$ cat src/rtl/led_seq_ctrl.sv
// led_seq_ctrl: sequencer in front of module_leds on the Tang 9K Hamming board.
// Captures one decoded Hamming word (data, syndrome, error flag) and
// time-multiplexes it onto the 4-bit binario bus. A clean word is shown
// steadily. A corrected word alternates between a DATA view and a SYN view
// in which the syndrome blinks.
//
// Handshake: the source raises valid_i and holds the word stable until it
// sees ack_o. The word is captured on the first rising edge where
// valid_i=1 and ack_o=0. ack_o is then high for exactly one cycle, and
// valid_i is ignored during that cycle. The source drops valid_i on the
// cycle after it sees ack_o, so a valid_i held high is accepted at most
// once every two cycles.
//
// modo_o is the FSM state register itself (00 IDLE, 01 DATA, 10 SYN), so the
// current state is always visible at the port.

module led_seq_ctrl #(
    parameter int DWELL_CYC = 27_000_000,
    parameter int BLINK_CYC = 6_750_000
) (
    input  logic       clk,
    input  logic       rst,
    input  logic       valid_i,
    input  logic [3:0] dato_i,
    input  logic [2:0] sindrome_i,
    input  logic       error_i,
    output logic       ack_o,
    output logic [3:0] binario_o,
    output logic [1:0] modo_o
);

    localparam int DW = $clog2(DWELL_CYC);
    localparam int BW = $clog2(BLINK_CYC);
    localparam logic [DW-1:0] DWELL_LAST = DW'(DWELL_CYC - 1);
    localparam logic [BW-1:0] BLINK_LAST = BW'(BLINK_CYC - 1);

    typedef enum logic [1:0] {
        S_IDLE = 2'b00,
        S_DATA = 2'b01,
        S_SYN  = 2'b10
    } state_t;

    state_t        state;
    logic [DW-1:0] dwell_cnt;
    logic [BW-1:0] blink_cnt;
    logic          blink_on;
    logic [3:0]    dato_q;
    logic [2:0]    syn_q;
    logic          err_q;

    logic capture;
    logic dwell_last;
    logic blink_last;

    // Capture qualifier and terminal-count decodes
    assign capture    = valid_i && !ack_o;
    assign dwell_last = (dwell_cnt == DWELL_LAST);
    assign blink_last = (blink_cnt == BLINK_LAST);

    // The state register is the view code
    assign modo_o = state;

    // Single FSM: capture has priority over every timed transition; all outputs registered
    always_ff @(posedge clk or posedge rst) begin
        if (rst) begin
            state     <= S_IDLE;
            dwell_cnt <= '0;
            blink_cnt <= '0;
            blink_on  <= 1'b1;
            dato_q    <= 4'b0000;
            syn_q     <= 3'b000;
            err_q     <= 1'b0;
            ack_o     <= 1'b0;
            binario_o <= 4'b0000;
        end else begin
            ack_o <= 1'b0;
            if (capture) begin
                // New word: shown on the same cycle ack_o is high
                dato_q    <= dato_i;
                syn_q     <= sindrome_i;
                err_q     <= error_i;
                ack_o     <= 1'b1;
                state     <= S_DATA;
                dwell_cnt <= '0;
                blink_cnt <= '0;
                blink_on  <= 1'b1;
                binario_o <= dato_i;
            end else begin
                case (state)
                    S_IDLE: begin
                        binario_o <= 4'b0000;
                    end
                    S_DATA: begin
                        if (dwell_last) begin
                            dwell_cnt <= '0;
                            if (err_q) begin
                                // SYN always starts in the ON phase
                                state     <= S_SYN;
                                blink_cnt <= '0;
                                blink_on  <= 1'b1;
                                binario_o <= {1'b1, syn_q};
                            end else begin
                                binario_o <= dato_q;
                            end
                        end else begin
                            dwell_cnt <= dwell_cnt + 1'b1;
                            binario_o <= dato_q;
                        end
                    end
                    S_SYN: begin
                        if (dwell_last) begin
                            state     <= S_DATA;
                            dwell_cnt <= '0;
                            blink_cnt <= '0;
                            blink_on  <= 1'b1;
                            binario_o <= dato_q;
                        end else begin
                            dwell_cnt <= dwell_cnt + 1'b1;
                            if (blink_last) begin
                                // Half-period elapsed: toggle phase and the displayed nibble
                                blink_cnt <= '0;
                                blink_on  <= !blink_on;
                                binario_o <= blink_on ? 4'b0000 : {1'b1, syn_q};
                            end else begin
                                blink_cnt <= blink_cnt + 1'b1;
                            end
                        end
                    end
                    default: begin
                        state     <= S_IDLE;
                        binario_o <= 4'b0000;
                    end
                endcase
            end
        end
    end

endmodule

$ cat config.mk
export PLATFORM = asap7
export DESIGN_NAME = led_seq_ctrl
export DESIGN_NICKNAME = d
export VERILOG_FILES = /design/src/rtl/led_seq_ctrl.sv
export SDC_FILE = /design/constraint.sdc
export NUM_CORES = 1
export LEC_CHECK = 0
export BUFFER_PORTS_ARGS = -buffer_cell BUFx2_ASAP7_75t_R
export CORE_ASPECT_RATIO = 0.6
export CORE_MARGIN = 1
export CORE_UTILIZATION = 40
export CORNER = WC
export CTS_CLUSTER_SIZE = 28
export DETAILED_ROUTE_END_ITERATION = 10
export PLACE_DENSITY = 0.59
export SYNTH_ARGS = -nofsm -noshare
export SYNTH_HDL_FRONTEND = slang
export SYNTH_SLANG_ARGS = --single-unit
$ cat constraint.sdc
# times in ps, capacitances in fF
create_clock -name clk -period 1240 [get_ports clk]
set_input_delay 62 -clock clk [delete_from_list [all_inputs] [get_ports clk]]
set_output_delay 62 -clock clk [all_outputs]
set_load 0.5 [all_outputs]
==> key figures, run 1 <==
Critical path
  – CP max stage cell: DFFASRHQNx1
  – Critical path class: flip-flop to flip-flop
  – Startpoint types: flip-flop
  – Critical Path End Type: flip-flop
  – R2R Path Start: dwell_cnt[12]$_DFFE_PP0P_
  – Crit Path Max Fanout: 21
  – Worst Setup SP: dwell_cnt[12]$_DFFE_PP0P_
  – Slowest cell delay on critical path: about 130 ps
  – CP most frequent cell: OR4x1
  – CP Data Arrival Time: approximately 750 ps
  – R2r setup slk: roughly 570 ps
  – Crit-path cells: OR4x1 -> OR4x1 -> OR4x1 -> NAND2x1 -> NAND2x2 -> OA211x2
  – Worst EP required: 1322 ps

Clocking
  – Hold buffers post-CTS: 2
  – CTS HTree Levels: 3
  – Root buf cell: BUFx4
  – Clock-pin slew on the worst setup and hold paths: around 31 ps
  – CTS tree: done
  – Clk Latency, worst-skew pair: 90 ps
  – Clk sink count: 64
  – CTS resizes: 0
  – Setup bufs post-CTS: 0
  – CTS Buf Count: 9
  – Clk buf depth: 2

Placement
  – Placed cell areas: around 60 sq um
  – Port Buffers: 17
  – DP Wirelength: roughly 780 um
  – GPL Wtd Cong: 0.552

Floorplanning
  – Core area: between 100 and 150 sq um
  – # rows: 33
  – Die width: approximately 17 um
  – Initial Util: 40.7%
  – # IOs: 18
  – Die area: ~190 sq um
  – Height of the chip: about 11 um

Route
  – Via density: 7.32
  – DRC: 0
  – First drt pass iteration count: 4
  – WL final: 1.07 mm
  – Via count: 3,764
  – DRT iter0 DRCs: approximately 110
  – ANT nets after route: 0
  – WL/cell: around 2.1 um

Final layout
  – Layout area overhead: 11.9%
  – Fillcell total: 698
  – Net count, final: 454
  – Share of layout cells above drive strength 1: 26.6%
  – Final core utilization: a little under half
  – N_diodes: 0
  – Final instance area: around 61 sq um

Job
  – Maxcap violations: 0

Power
  – Power Dens Cells: between 1000 and 1500 mW/mm^2
  – Total power: between 0.08 and 0.09 mW
  – Static Leak: between 500 and 600 nW
  – Max VDD drop: between 0.0004 and 0.0005 V

Timing
  – Final Cycle Share: a little over half
  – Fin crit period: ~670 ps
  – Slew headroom: between 30% and 40%
  – Fmax: 1500 MHz
  – TNS Setup: 0 ps
  – Final clock skew: slightly below 6 ps
  – Hold slack: 3.71 ps
  – Max-slew violation count: 0
  – Final hold violation count: 0
  – Tightest Pin Transition: approximately 220 ps
  – RSZ-0062 raised after global routing: false
  – Final setup fails: 0

Synth
  – Synth cell types: 32
  – Syn Area/Cell: 0.148 sq um
  – Leading area contributor after synthesis: DFFASRHQNx1
  – Share of the synthesized area in the top cell type: between 40% and 50%
  – Cell area after synthesis: roughly 54 sq um
  – Count leader, synth: DFFASRHQNx1
  – Most frequent cells after synthesis: DFFASRHQNx1 (64), OR3x1 (31), OR4x1 (29)
  – Post-synthesis sequential area ratio: between 40% and 50%
  – Synth Flop Type: DFFASRHQNx1
  – Synth area leaders: DFFASRHQNx1 (45%), OAI21x1 (5.8%), OR4x1 (5.4%), OR3x1 (5.0%), AND3x1 (4.3%)
  – Yosys warns: 1
  – Yosys reg bits: 64
  – Async SR Flop Fraction: between 90% and 100%
  – Mapped Cells: roughly 370

Hold path
  – Min-delay worst type: primary input to asynchronous set/reset pin

Global routing
  – Global-route wire length before repair: around 1.7 mm
  – GRT Total Usage: a little over 7%
  – Total global routing overflow: 0
  – Largest net degree at the start of global routing: 38
  – Vias in the first global route: roughly 3,200

Run status
  – Status: finished clean
## cell usage in the layout, fill, tap and decap left out, types with 8 or more instances in the layout
master and instances:
BUFx4 9, OA21x2 17, OR4x1 29, TIEHIx1 64, INVx1 25, AO21x1 17, AND3x1 27, AND2x2 20
OA211x2 8, NAND2x1 23, XOR2x2 10, DFFASRHQNx1 64, BUFx2 25, OAI21x1 27, OR3x1 31, OR2x2 9
## where the power goes
| part | total, mW | leakage (nW) | switching (mW) | internal (mW) |
|---|---|---|---|---|
| sequential | 0.0344 | 129 | 0.00189 | 0.0324 |
| combinational | 0.0110 | 436 | 0.00591 | 0.00466 |
| clock | 0.0366 | 31.5 | 0.0164 | 0.0202 |
| total | 0.0820 | 596 | 0.0242 | 0.0572 |
## critical path: cells and delay by family (launching register included)
kind / cells / cell delay [ps]
AO/OA/AOI/OAI: 1 / 82
flip-flops: 1 / 128
AND/OR/NAND/NOR: 5 / 440
## state kept, by name, indices dropped and copies added (netlist names)
name,cells
modo_o,2
dato_q,4
dwell_cnt,25
blink_cnt,23
ack_o,1
err_q,1
syn_q,3
binario_o,4
blink_on,1
## metrics by stage
step                      cells  worst slack [ps]
after floorplan             430               642
after global placement      495               611
after detailed placement    495               583
after CTS                   513               578
after global routing        514               553
final                       514               574
## layer usage
layer / track usage (%) / wire [um]
M4: 2.70 / 111
M3: 10.6 / 402
M6: 0 / 0
M7: 0 / 0
M5: 1.37 / 12
M2: 21.5 / 539
## cell families (layout without fill, tap and decap cells)
logic type / after synthesis / in the layout / synth area share (%)
AO/OA/AOI/OAI: 84 / 84 / 18.6
XOR/XNOR: 16 / 16 / 4.72
buffers and inverters: 46 / 64 / 5.17
flip-flops: 64 / 64 / 44.6
other: 1 / 64 / 0.0804
AND/OR/NAND/NOR: 156 / 156 / 26.9
## path summary, 6_finish.rpt
path	cells past startpoint	to
min in group clk	3	binario_o[0]$_DFFE_PP0P_
worst min register to register	1	binario_o[0]$_DFFE_PP0P_
worst max register to register	6	blink_cnt[19]$_DFFE_PP0P_
max in group asynchronous	3	dwell_cnt[4]$_DFFE_PP0P_
worst min-delay path	2	binario_o[0]$_DFFE_PP0P_
worst max-delay path	6	blink_cnt[19]$_DFFE_PP0P_
## layout make-up
cell class              count  area [sq um]  area share (%)
clock buffers              15          1.75            2.87
clock inverters             1        0.0729           0.120
inverters                  26          1.17            1.92
multi-input cells         256          27.3            44.8
flip-flops and latches     64          24.3            39.9
well taps                  66          1.92            3.16
tie cells                  64          2.80            4.60
repair buffers             22          1.60            2.64
Note: power is estimated with default switching activity, not from simulation.
==> inputs of run 2 (changes only) <==
--- a/config.mk
+++ b/config.mk
@@ -12,7 +12,7 @@
 export CORNER = WC
 export CTS_CLUSTER_SIZE = 28
 export DETAILED_ROUTE_END_ITERATION = 10
-export PLACE_DENSITY = 0.59
+export PLACE_DENSITY = 0.61
 export SYNTH_ARGS = -nofsm -noshare
 export SYNTH_HDL_FRONTEND = slang
 export SYNTH_SLANG_ARGS = --single-unit
==> constraint.sdc (replaced) <==
# times in ps, capacitances in fF
create_clock -name clk -period 539 [get_ports clk]
set_input_delay 26.95 -clock clk [delete_from_list [all_inputs] [get_ports clk]]
set_output_delay 26.95 -clock clk [all_outputs]
set_load 0.5 [all_outputs]
==> key figures, run 2 (synthesis gave the netlist of run 1 again) <==
Critical path
  – Critical path class: flip-flop to flip-flop
  – Startpoint types: flip-flop
  – Crit Path Max Fanout: 9
  – Worst EP required: ~600 ps
  – CP Data Arrival Time: 589 ps
  – Critical Path End Type: flip-flop

Power
  – Static Leak: 692 nW
  – Total power: 0.185 mW
  – Reg power frac: about 42%
  – Part of the power in combinational logic: 15.3%
  – Power Dens Cells: between 2000 and 3000 mW/mm^2
  – Internal power: 0.128 mW
  – Sw Share: a little under a third
  – Clock power share: about 42%
  – Switch Pwr: 0.0567 mW
  – Max VDD drop: about 0.0013 V

Clocking
  – CTS tree: done
  – Clk sink count: 64
  – Clk Latency, worst-skew pair: around 90 ps
  – CTS Buf Count: 9
  – CTS HTree Levels: 3
  – Root buf cell: BUFx4
  – Clk buf depth: 2
  – Clock-pin slew on the worst setup and hold paths: about 32 ps

Floorplanning
  – Die area: around 190 sq um
  – Initial Util: between 40 and 50%
  – # IOs: 18
  – # rows: 33
  – Die width: between 15 and 20 um
  – Height of the chip: approximately 11 um
  – Core area: roughly 130 sq um

Placement
  – Placed Cells: between 500 and 600
  – Port Buffers: 17
  – Post-Place Worst Slack: roughly 10 ps
  – GPL Wtd Cong: around 0.54
  – DP Wirelength: around 860 um

Timing
  – Tightest Pin Transition: approximately 210 ps
  – Final clock skew: 5.37 ps
  – RSZ-0062 raised after global routing: false
  – Final hold violation count: 0
  – Fmax: 1890 MHz
  – Final setup fails: 0
  – Final Cycle Share: a little over nine tenths
  – Post-route setup slack: around 11 ps
  – Fin crit period: roughly 530 ps
  – Max-slew violation count: 0
  – Slew headroom: about 33%

Global routing
  – Global-route wire length before repair: between 1.5 and 2 mm
  – Total global routing overflow: 0
  – GRT Total Usage: ~7.7%
  – Largest net degree at the start of global routing: 45
  – Vias in the first global route: around 3,500

Route
  – WL final: 1.13 mm
  – DR WL M4: approximately 110 um
  – Detail Route M3 WL: around 460 um
  – M2 WL: roughly 550 um
  – First drt pass iteration count: 3
  – ANT nets after route: 0
  – Via count: just over 4,000
  – DRC: 0
  – DRT iter0 DRCs: 80
  – WL/cell: slightly below 2 um
  – Via density: just over 7

Final layout
  – N_diodes: 0
  – Biggest regs: dwell_cnt (25), blink_cnt (23)
  – Commonest non-fill, non-tap cell in the layout: BUFx2
  – Biggest register: dwell_cnt
  – Fillcell total: approximately 690
  – Most frequent cells in the layout: BUFx2 (85), DFFASRHQNx1 (64), TIEHIx1 (64)
  – Final Instance Count excl. Fillers: around 580
  – Net count, final: ~520
  – Max reg flops: 25
  – Layout area overhead: 20.8%
  – Share of layout cells above drive strength 1: between 30% and 40%

Job
  – Maxcap violations: 0

Run status
  – Status: finished clean

Hold path
  – Min-delay worst type: primary input to asynchronous set/reset pin
## run 2: worst paths after layout
check / from / endpoint / slack [ps] / cells after the start
max in group asynchronous: rst / syn_q[0]$_DFFE_PP0P_ / 372 / 4
hold reg to reg: binario_o[0]$_DFFE_PP0P_ / binario_o[0]$_DFFE_PP0P_ / 86 / 1
setup reg to reg: dwell_cnt[15]$_DFFE_PP0P_ / blink_cnt[11]$_DFFE_PP0P_ / 11 / 7
min in group clk: valid_i / dwell_cnt[22]$_DFFE_PP0P_ / 11 / 3
setup / recovery: dwell_cnt[15]$_DFFE_PP0P_ / blink_cnt[11]$_DFFE_PP0P_ / 11 / 7
hold / removal: rst / blink_cnt[1]$_DFFE_PP0P_ / 10 / 3
## run 2: power by group through the flow
stage / Combinational, mW / Sequential, mW / Clock, mW
6_report: 0.0284 / 0.0785 / 0.0784
3_5_place_dp: 0.0267 / 0.0805 / 0
2_1_floorplan: 0.0203 / 0.0801 / 0
3_3_place_gp: 0.0264 / 0.0804 / 0
5_1_grt: 0.0300 / 0.0788 / 0.0831
4_1_cts: 0.0283 / 0.0785 / 0.0796
## run 2: per-layer routing
| metal | share of wire, % | GRT usage (%) |
|---|---|---|
| M7 | 0 | 0 |
| M6 | 0 | 0 |
| M5 | 1.1 | 1.45 |
| M4 | 9.5 | 2.49 |
| M3 | 41 | 12.1 |
| M2 | 49 | 22.0 |
## run 2: per-stage QoR
| step | util (%) | area [sq um] | hold slack, ps | TNS (ps) |
|---|---|---|---|---|
| floorplan | - | 57.3 | 38.3 | -299 |
| global placement | 47.0 | 62.9 | 67.2 | 0 |
| detailed placement | 47.0 | 62.9 | 67.2 | 0 |
| CTS | 49.1 | 65.7 | 8.62 | 0 |
| global route | 49.1 | 65.7 | 8.20 | 0 |
| finish | 49.1 | 65.7 | 9.90 | 0 |
## run 2: cell type report
class	count	area (sq um)	area share, %
Clock buffer	12	1.47	2.24
Inverter	26	1.17	1.77
Tie cell	64	2.80	4.26
Timing Repair Buffer	89	6.60	10.0
Clock inverter	2	0.160	0.244
Multi-Input combinational cell	256	27.3	41.6
Sequential cell	64	24.3	36.9
Tap cell	66	1.92	2.93
## run 2: what timing repair did
| action | in CTS | in global routing |
|---|---|---|
| hold endpoints to repair | 53 | 0 |
| setup buffers | 0 | 0 |
| endpoints found under the setup margin | 0 | 15 |
| hold buffers | 16 | 0 |
| gates resized for setup | 0 | 4 |
## run 2: worst max-delay path, cell delays in order (launching register included)
cell         delay [ps]
DFFASRHQNx1          99
OR4x1                72
OR4x1                66
OR4x2                97
BUFx2                47
AO21x1               38
XOR2x2               50
AND2x2               28
==> inputs of run 3 (changes only) <==
--- a/config.mk
+++ b/config.mk
@@ -7,12 +7,13 @@
 export LEC_CHECK = 0
 export BUFFER_PORTS_ARGS = -buffer_cell BUFx2_ASAP7_75t_R
 export CORE_ASPECT_RATIO = 0.6
-export CORE_MARGIN = 1
+export CORE_MARGIN = 0.5
 export CORE_UTILIZATION = 40
 export CORNER = WC
 export CTS_CLUSTER_SIZE = 28
 export DETAILED_ROUTE_END_ITERATION = 10
 export PLACE_DENSITY = 0.61
+export SETUP_SLACK_MARGIN = 5.0
 export SYNTH_ARGS = -nofsm -noshare
 export SYNTH_HDL_FRONTEND = slang
 export SYNTH_SLANG_ARGS = --single-unit
==> key figures, run 3 (synthesis gave the netlist of run 1 again) <==
Clocking
  – Root buf cell: BUFx4
  – Clock-pin slew on the worst setup and hold paths: ~32 ps
  – CTS HTree Levels: 3
  – Setup bufs post-CTS: 0
  – Clk buf depth: 2
  – Clk sink count: 64
  – CTS tree: done
  – CTS Buf Count: 9
  – Clk Latency, worst-skew pair: ~91 ps

Power
  – Max VDD drop: roughly 0.0010 V
  – Total power: between 0.15 and 0.2 mW
  – Sw Share: between 20 and 30%
  – Static Leak: roughly 700 nW
  – Internal power: around 0.14 mW
  – Reg power frac: between 40% and 50%
  – Switch Pwr: between 0.05 and 0.06 mW
  – Clock power share: around 45%
  – Power Dens Cells: 2940 mW/mm^2
  – Part of the power in combinational logic: 14.7%

Final layout
  – Layout area overhead: 21.3%
  – N_diodes: 0
  – Final Instance Count excl. Fillers: slightly below 600
  – Share of layout cells above drive strength 1: approximately 37%
  – Biggest regs: dwell_cnt (25), blink_cnt (23)
  – Commonest non-fill, non-tap cell in the layout: BUFx2
  – Final core utilization: approximately half
  – Most frequent cells in the layout: BUFx2 (84), DFFASRHQNx1 (64), TIEHIx1 (64)
  – Net count, final: 520
  – Max reg flops: 25
  – Biggest register: dwell_cnt
  – Fillcell total: roughly 710
  – Final instance area: around 66 sq um

Global routing
  – Global-route wire length before repair: roughly 1.7 mm
  – M3 usage: 13.3%
  – Grt M2 use: around a quarter
  – Largest net degree at the start of global routing: between 50 and 60
  – Total global routing overflow: 0
  – GRT Total Usage: 8.64%
  – M4 GRT Util: roughly 2.6%
  – Vias in the first global route: roughly 3,400
  – Most Crowded Layer GR: M2

Floorplanning
  – Initial Util: about two fifths
  – Die width: about 16 um
  – # rows: 33
  – Die area: 161 sq um
  – Height of the chip: between 10 and 15 um
  – Core area: 134 sq um
  – # IOs: 18

Route
  – First drt pass iteration count: 4
  – DRT iter0 DRCs: 110
  – Via density: around 7.0
  – WL final: between 1 and 1.5 mm
  – Via count: 4,050
  – DRC: 0
  – WL/cell: 1.89 um
  – ANT nets after route: 0

Timing
  – Max-slew violation count: 0
  – Tightest Pin Transition: ~250 ps
  – Fin crit period: approximately 530 ps
  – Slew headroom: a little over a fifth
  – Final Cycle Share: between 90% and 100%
  – Hold slack: roughly 16 ps
  – RSZ-0062 raised after global routing: true
  – Final hold violation count: 0
  – Fmax: about 1900 MHz
  – Final setup fails: 0
  – Final clock skew: approximately 6.5 ps

Critical path
  – CP Data Arrival Time: 586 ps
  – R2R Path Start: dwell_cnt[11]$_DFFE_PP0P_
  – Critical path class: flip-flop to flip-flop
  – Worst EP required: 599 ps
  – Crit Path Max Fanout: 9
  – R2r setup slk: approximately 13 ps
  – Critical Path End Type: flip-flop
  – Startpoint types: flip-flop
  – Reg2reg path depth: 7
  – Worst r2r dst: blink_cnt[11]$_DFFE_PP0P_

Hold path
  – Hold depth: 3
  – HP Start: valid_i
  – Min-Delay Endpoint: binario_o[1]$_DFFE_PP0P_
  – Min-delay worst type: primary input to flip-flop

Placement
  – DP Wirelength: around 820 um
  – Placed cell areas: ~63 sq um
  – Placed Cells: about 550
  – Port Buffers: 17
  – GPL Wtd Cong: ~0.56

Job
  – Maxcap violations: 0

Run status
  – Status: finished clean
run 3: cell types whose count changed in the layout (fill, tap and decap cells not counted), sizes merged:
cell	change
BUF	+1
INV	-1
run 3: metal layers:
layer	up-vias	part of all wire, %	wire length [um]
M1	1523	-	-
M2	2281	48	524
M3	228	40	437
M4	18	11	117
M5	0	1.5	16
M6	0	0	0
M7	-	0	0
run 3: what timing repair did:
action                                  4_1_cts  5_1_grt
gates resized for setup                       1        5
hold endpoints to repair                     30        0
pin swaps                                     0        2
hold buffers                                 16        0
endpoints found under the setup margin        1       10
run 3: metrics by stage:
stage                     worst slack [ps]  setup TNS (ps)
after CTS                             9.47               0
after global routing                  1.20               0
after detailed placement              9.71               0
after global placement                11.7               0
after floorplan                      -41.4            -299
final                                 12.6               0
run 3: power by group through the flow:
stage               Sequential, mW  Combinational [mW]  Clock (mW)
floorplan                   0.0801              0.0204           0
global route                0.0786              0.0303      0.0915
finish                      0.0785              0.0286      0.0868
detailed placement          0.0803              0.0270           0
global placement            0.0802              0.0268           0
CTS                         0.0783              0.0285      0.0883
run 3: area by class of cell:
| cell class | count | area [sq um] | share of cell area, % |
|---|---|---|---|
| Tap cell | 66 | 1.92 | 2.92 |
| Inverter | 26 | 1.17 | 1.77 |
| Clock inverter | 1 | 0.0729 | 0.111 |
| Sequential cell | 64 | 24.3 | 36.8 |
| Timing Repair Buffer | 88 | 6.60 | 10.0 |
| Clock buffer | 14 | 1.78 | 2.70 |
| Tie cell | 64 | 2.80 | 4.24 |
| Multi-Input combinational cell | 256 | 27.4 | 41.5 |
run 3: worst max-delay path, stage by stage (launching register included):
cell and delay [ps]:
DFFASRHQNx1 99, OR4x1 66, OR4x1 70, OR4x2 96, BUFx2 47, AO21x1 38
XOR2x2 50, AND2x2 28
run 3: worst max-delay path by stage:
stage | from | to | cells after the start | slack, ps
2_1_floorplan | dwell_cnt[12]$_DFFE_PP0P_ | blink_cnt[20]$_DFFE_PP0P_ | 10 | -41
3_3_place_gp | dwell_cnt[23]$_DFFE_PP0P_ | blink_cnt[11]$_DFFE_PP0P_ | 7 | 12
3_5_place_dp | dwell_cnt[23]$_DFFE_PP0P_ | blink_cnt[11]$_DFFE_PP0P_ | 7 | 10
4_1_cts | dwell_cnt[23]$_DFFE_PP0P_ | blink_cnt[11]$_DFFE_PP0P_ | 7 | 9
5_1_grt | dwell_cnt[23]$_DFFE_PP0P_ | blink_cnt[11]$_DFFE_PP0P_ | 7 | 1
6_report | dwell_cnt[11]$_DFFE_PP0P_ | blink_cnt[11]$_DFFE_PP0P_ | 7 | 13
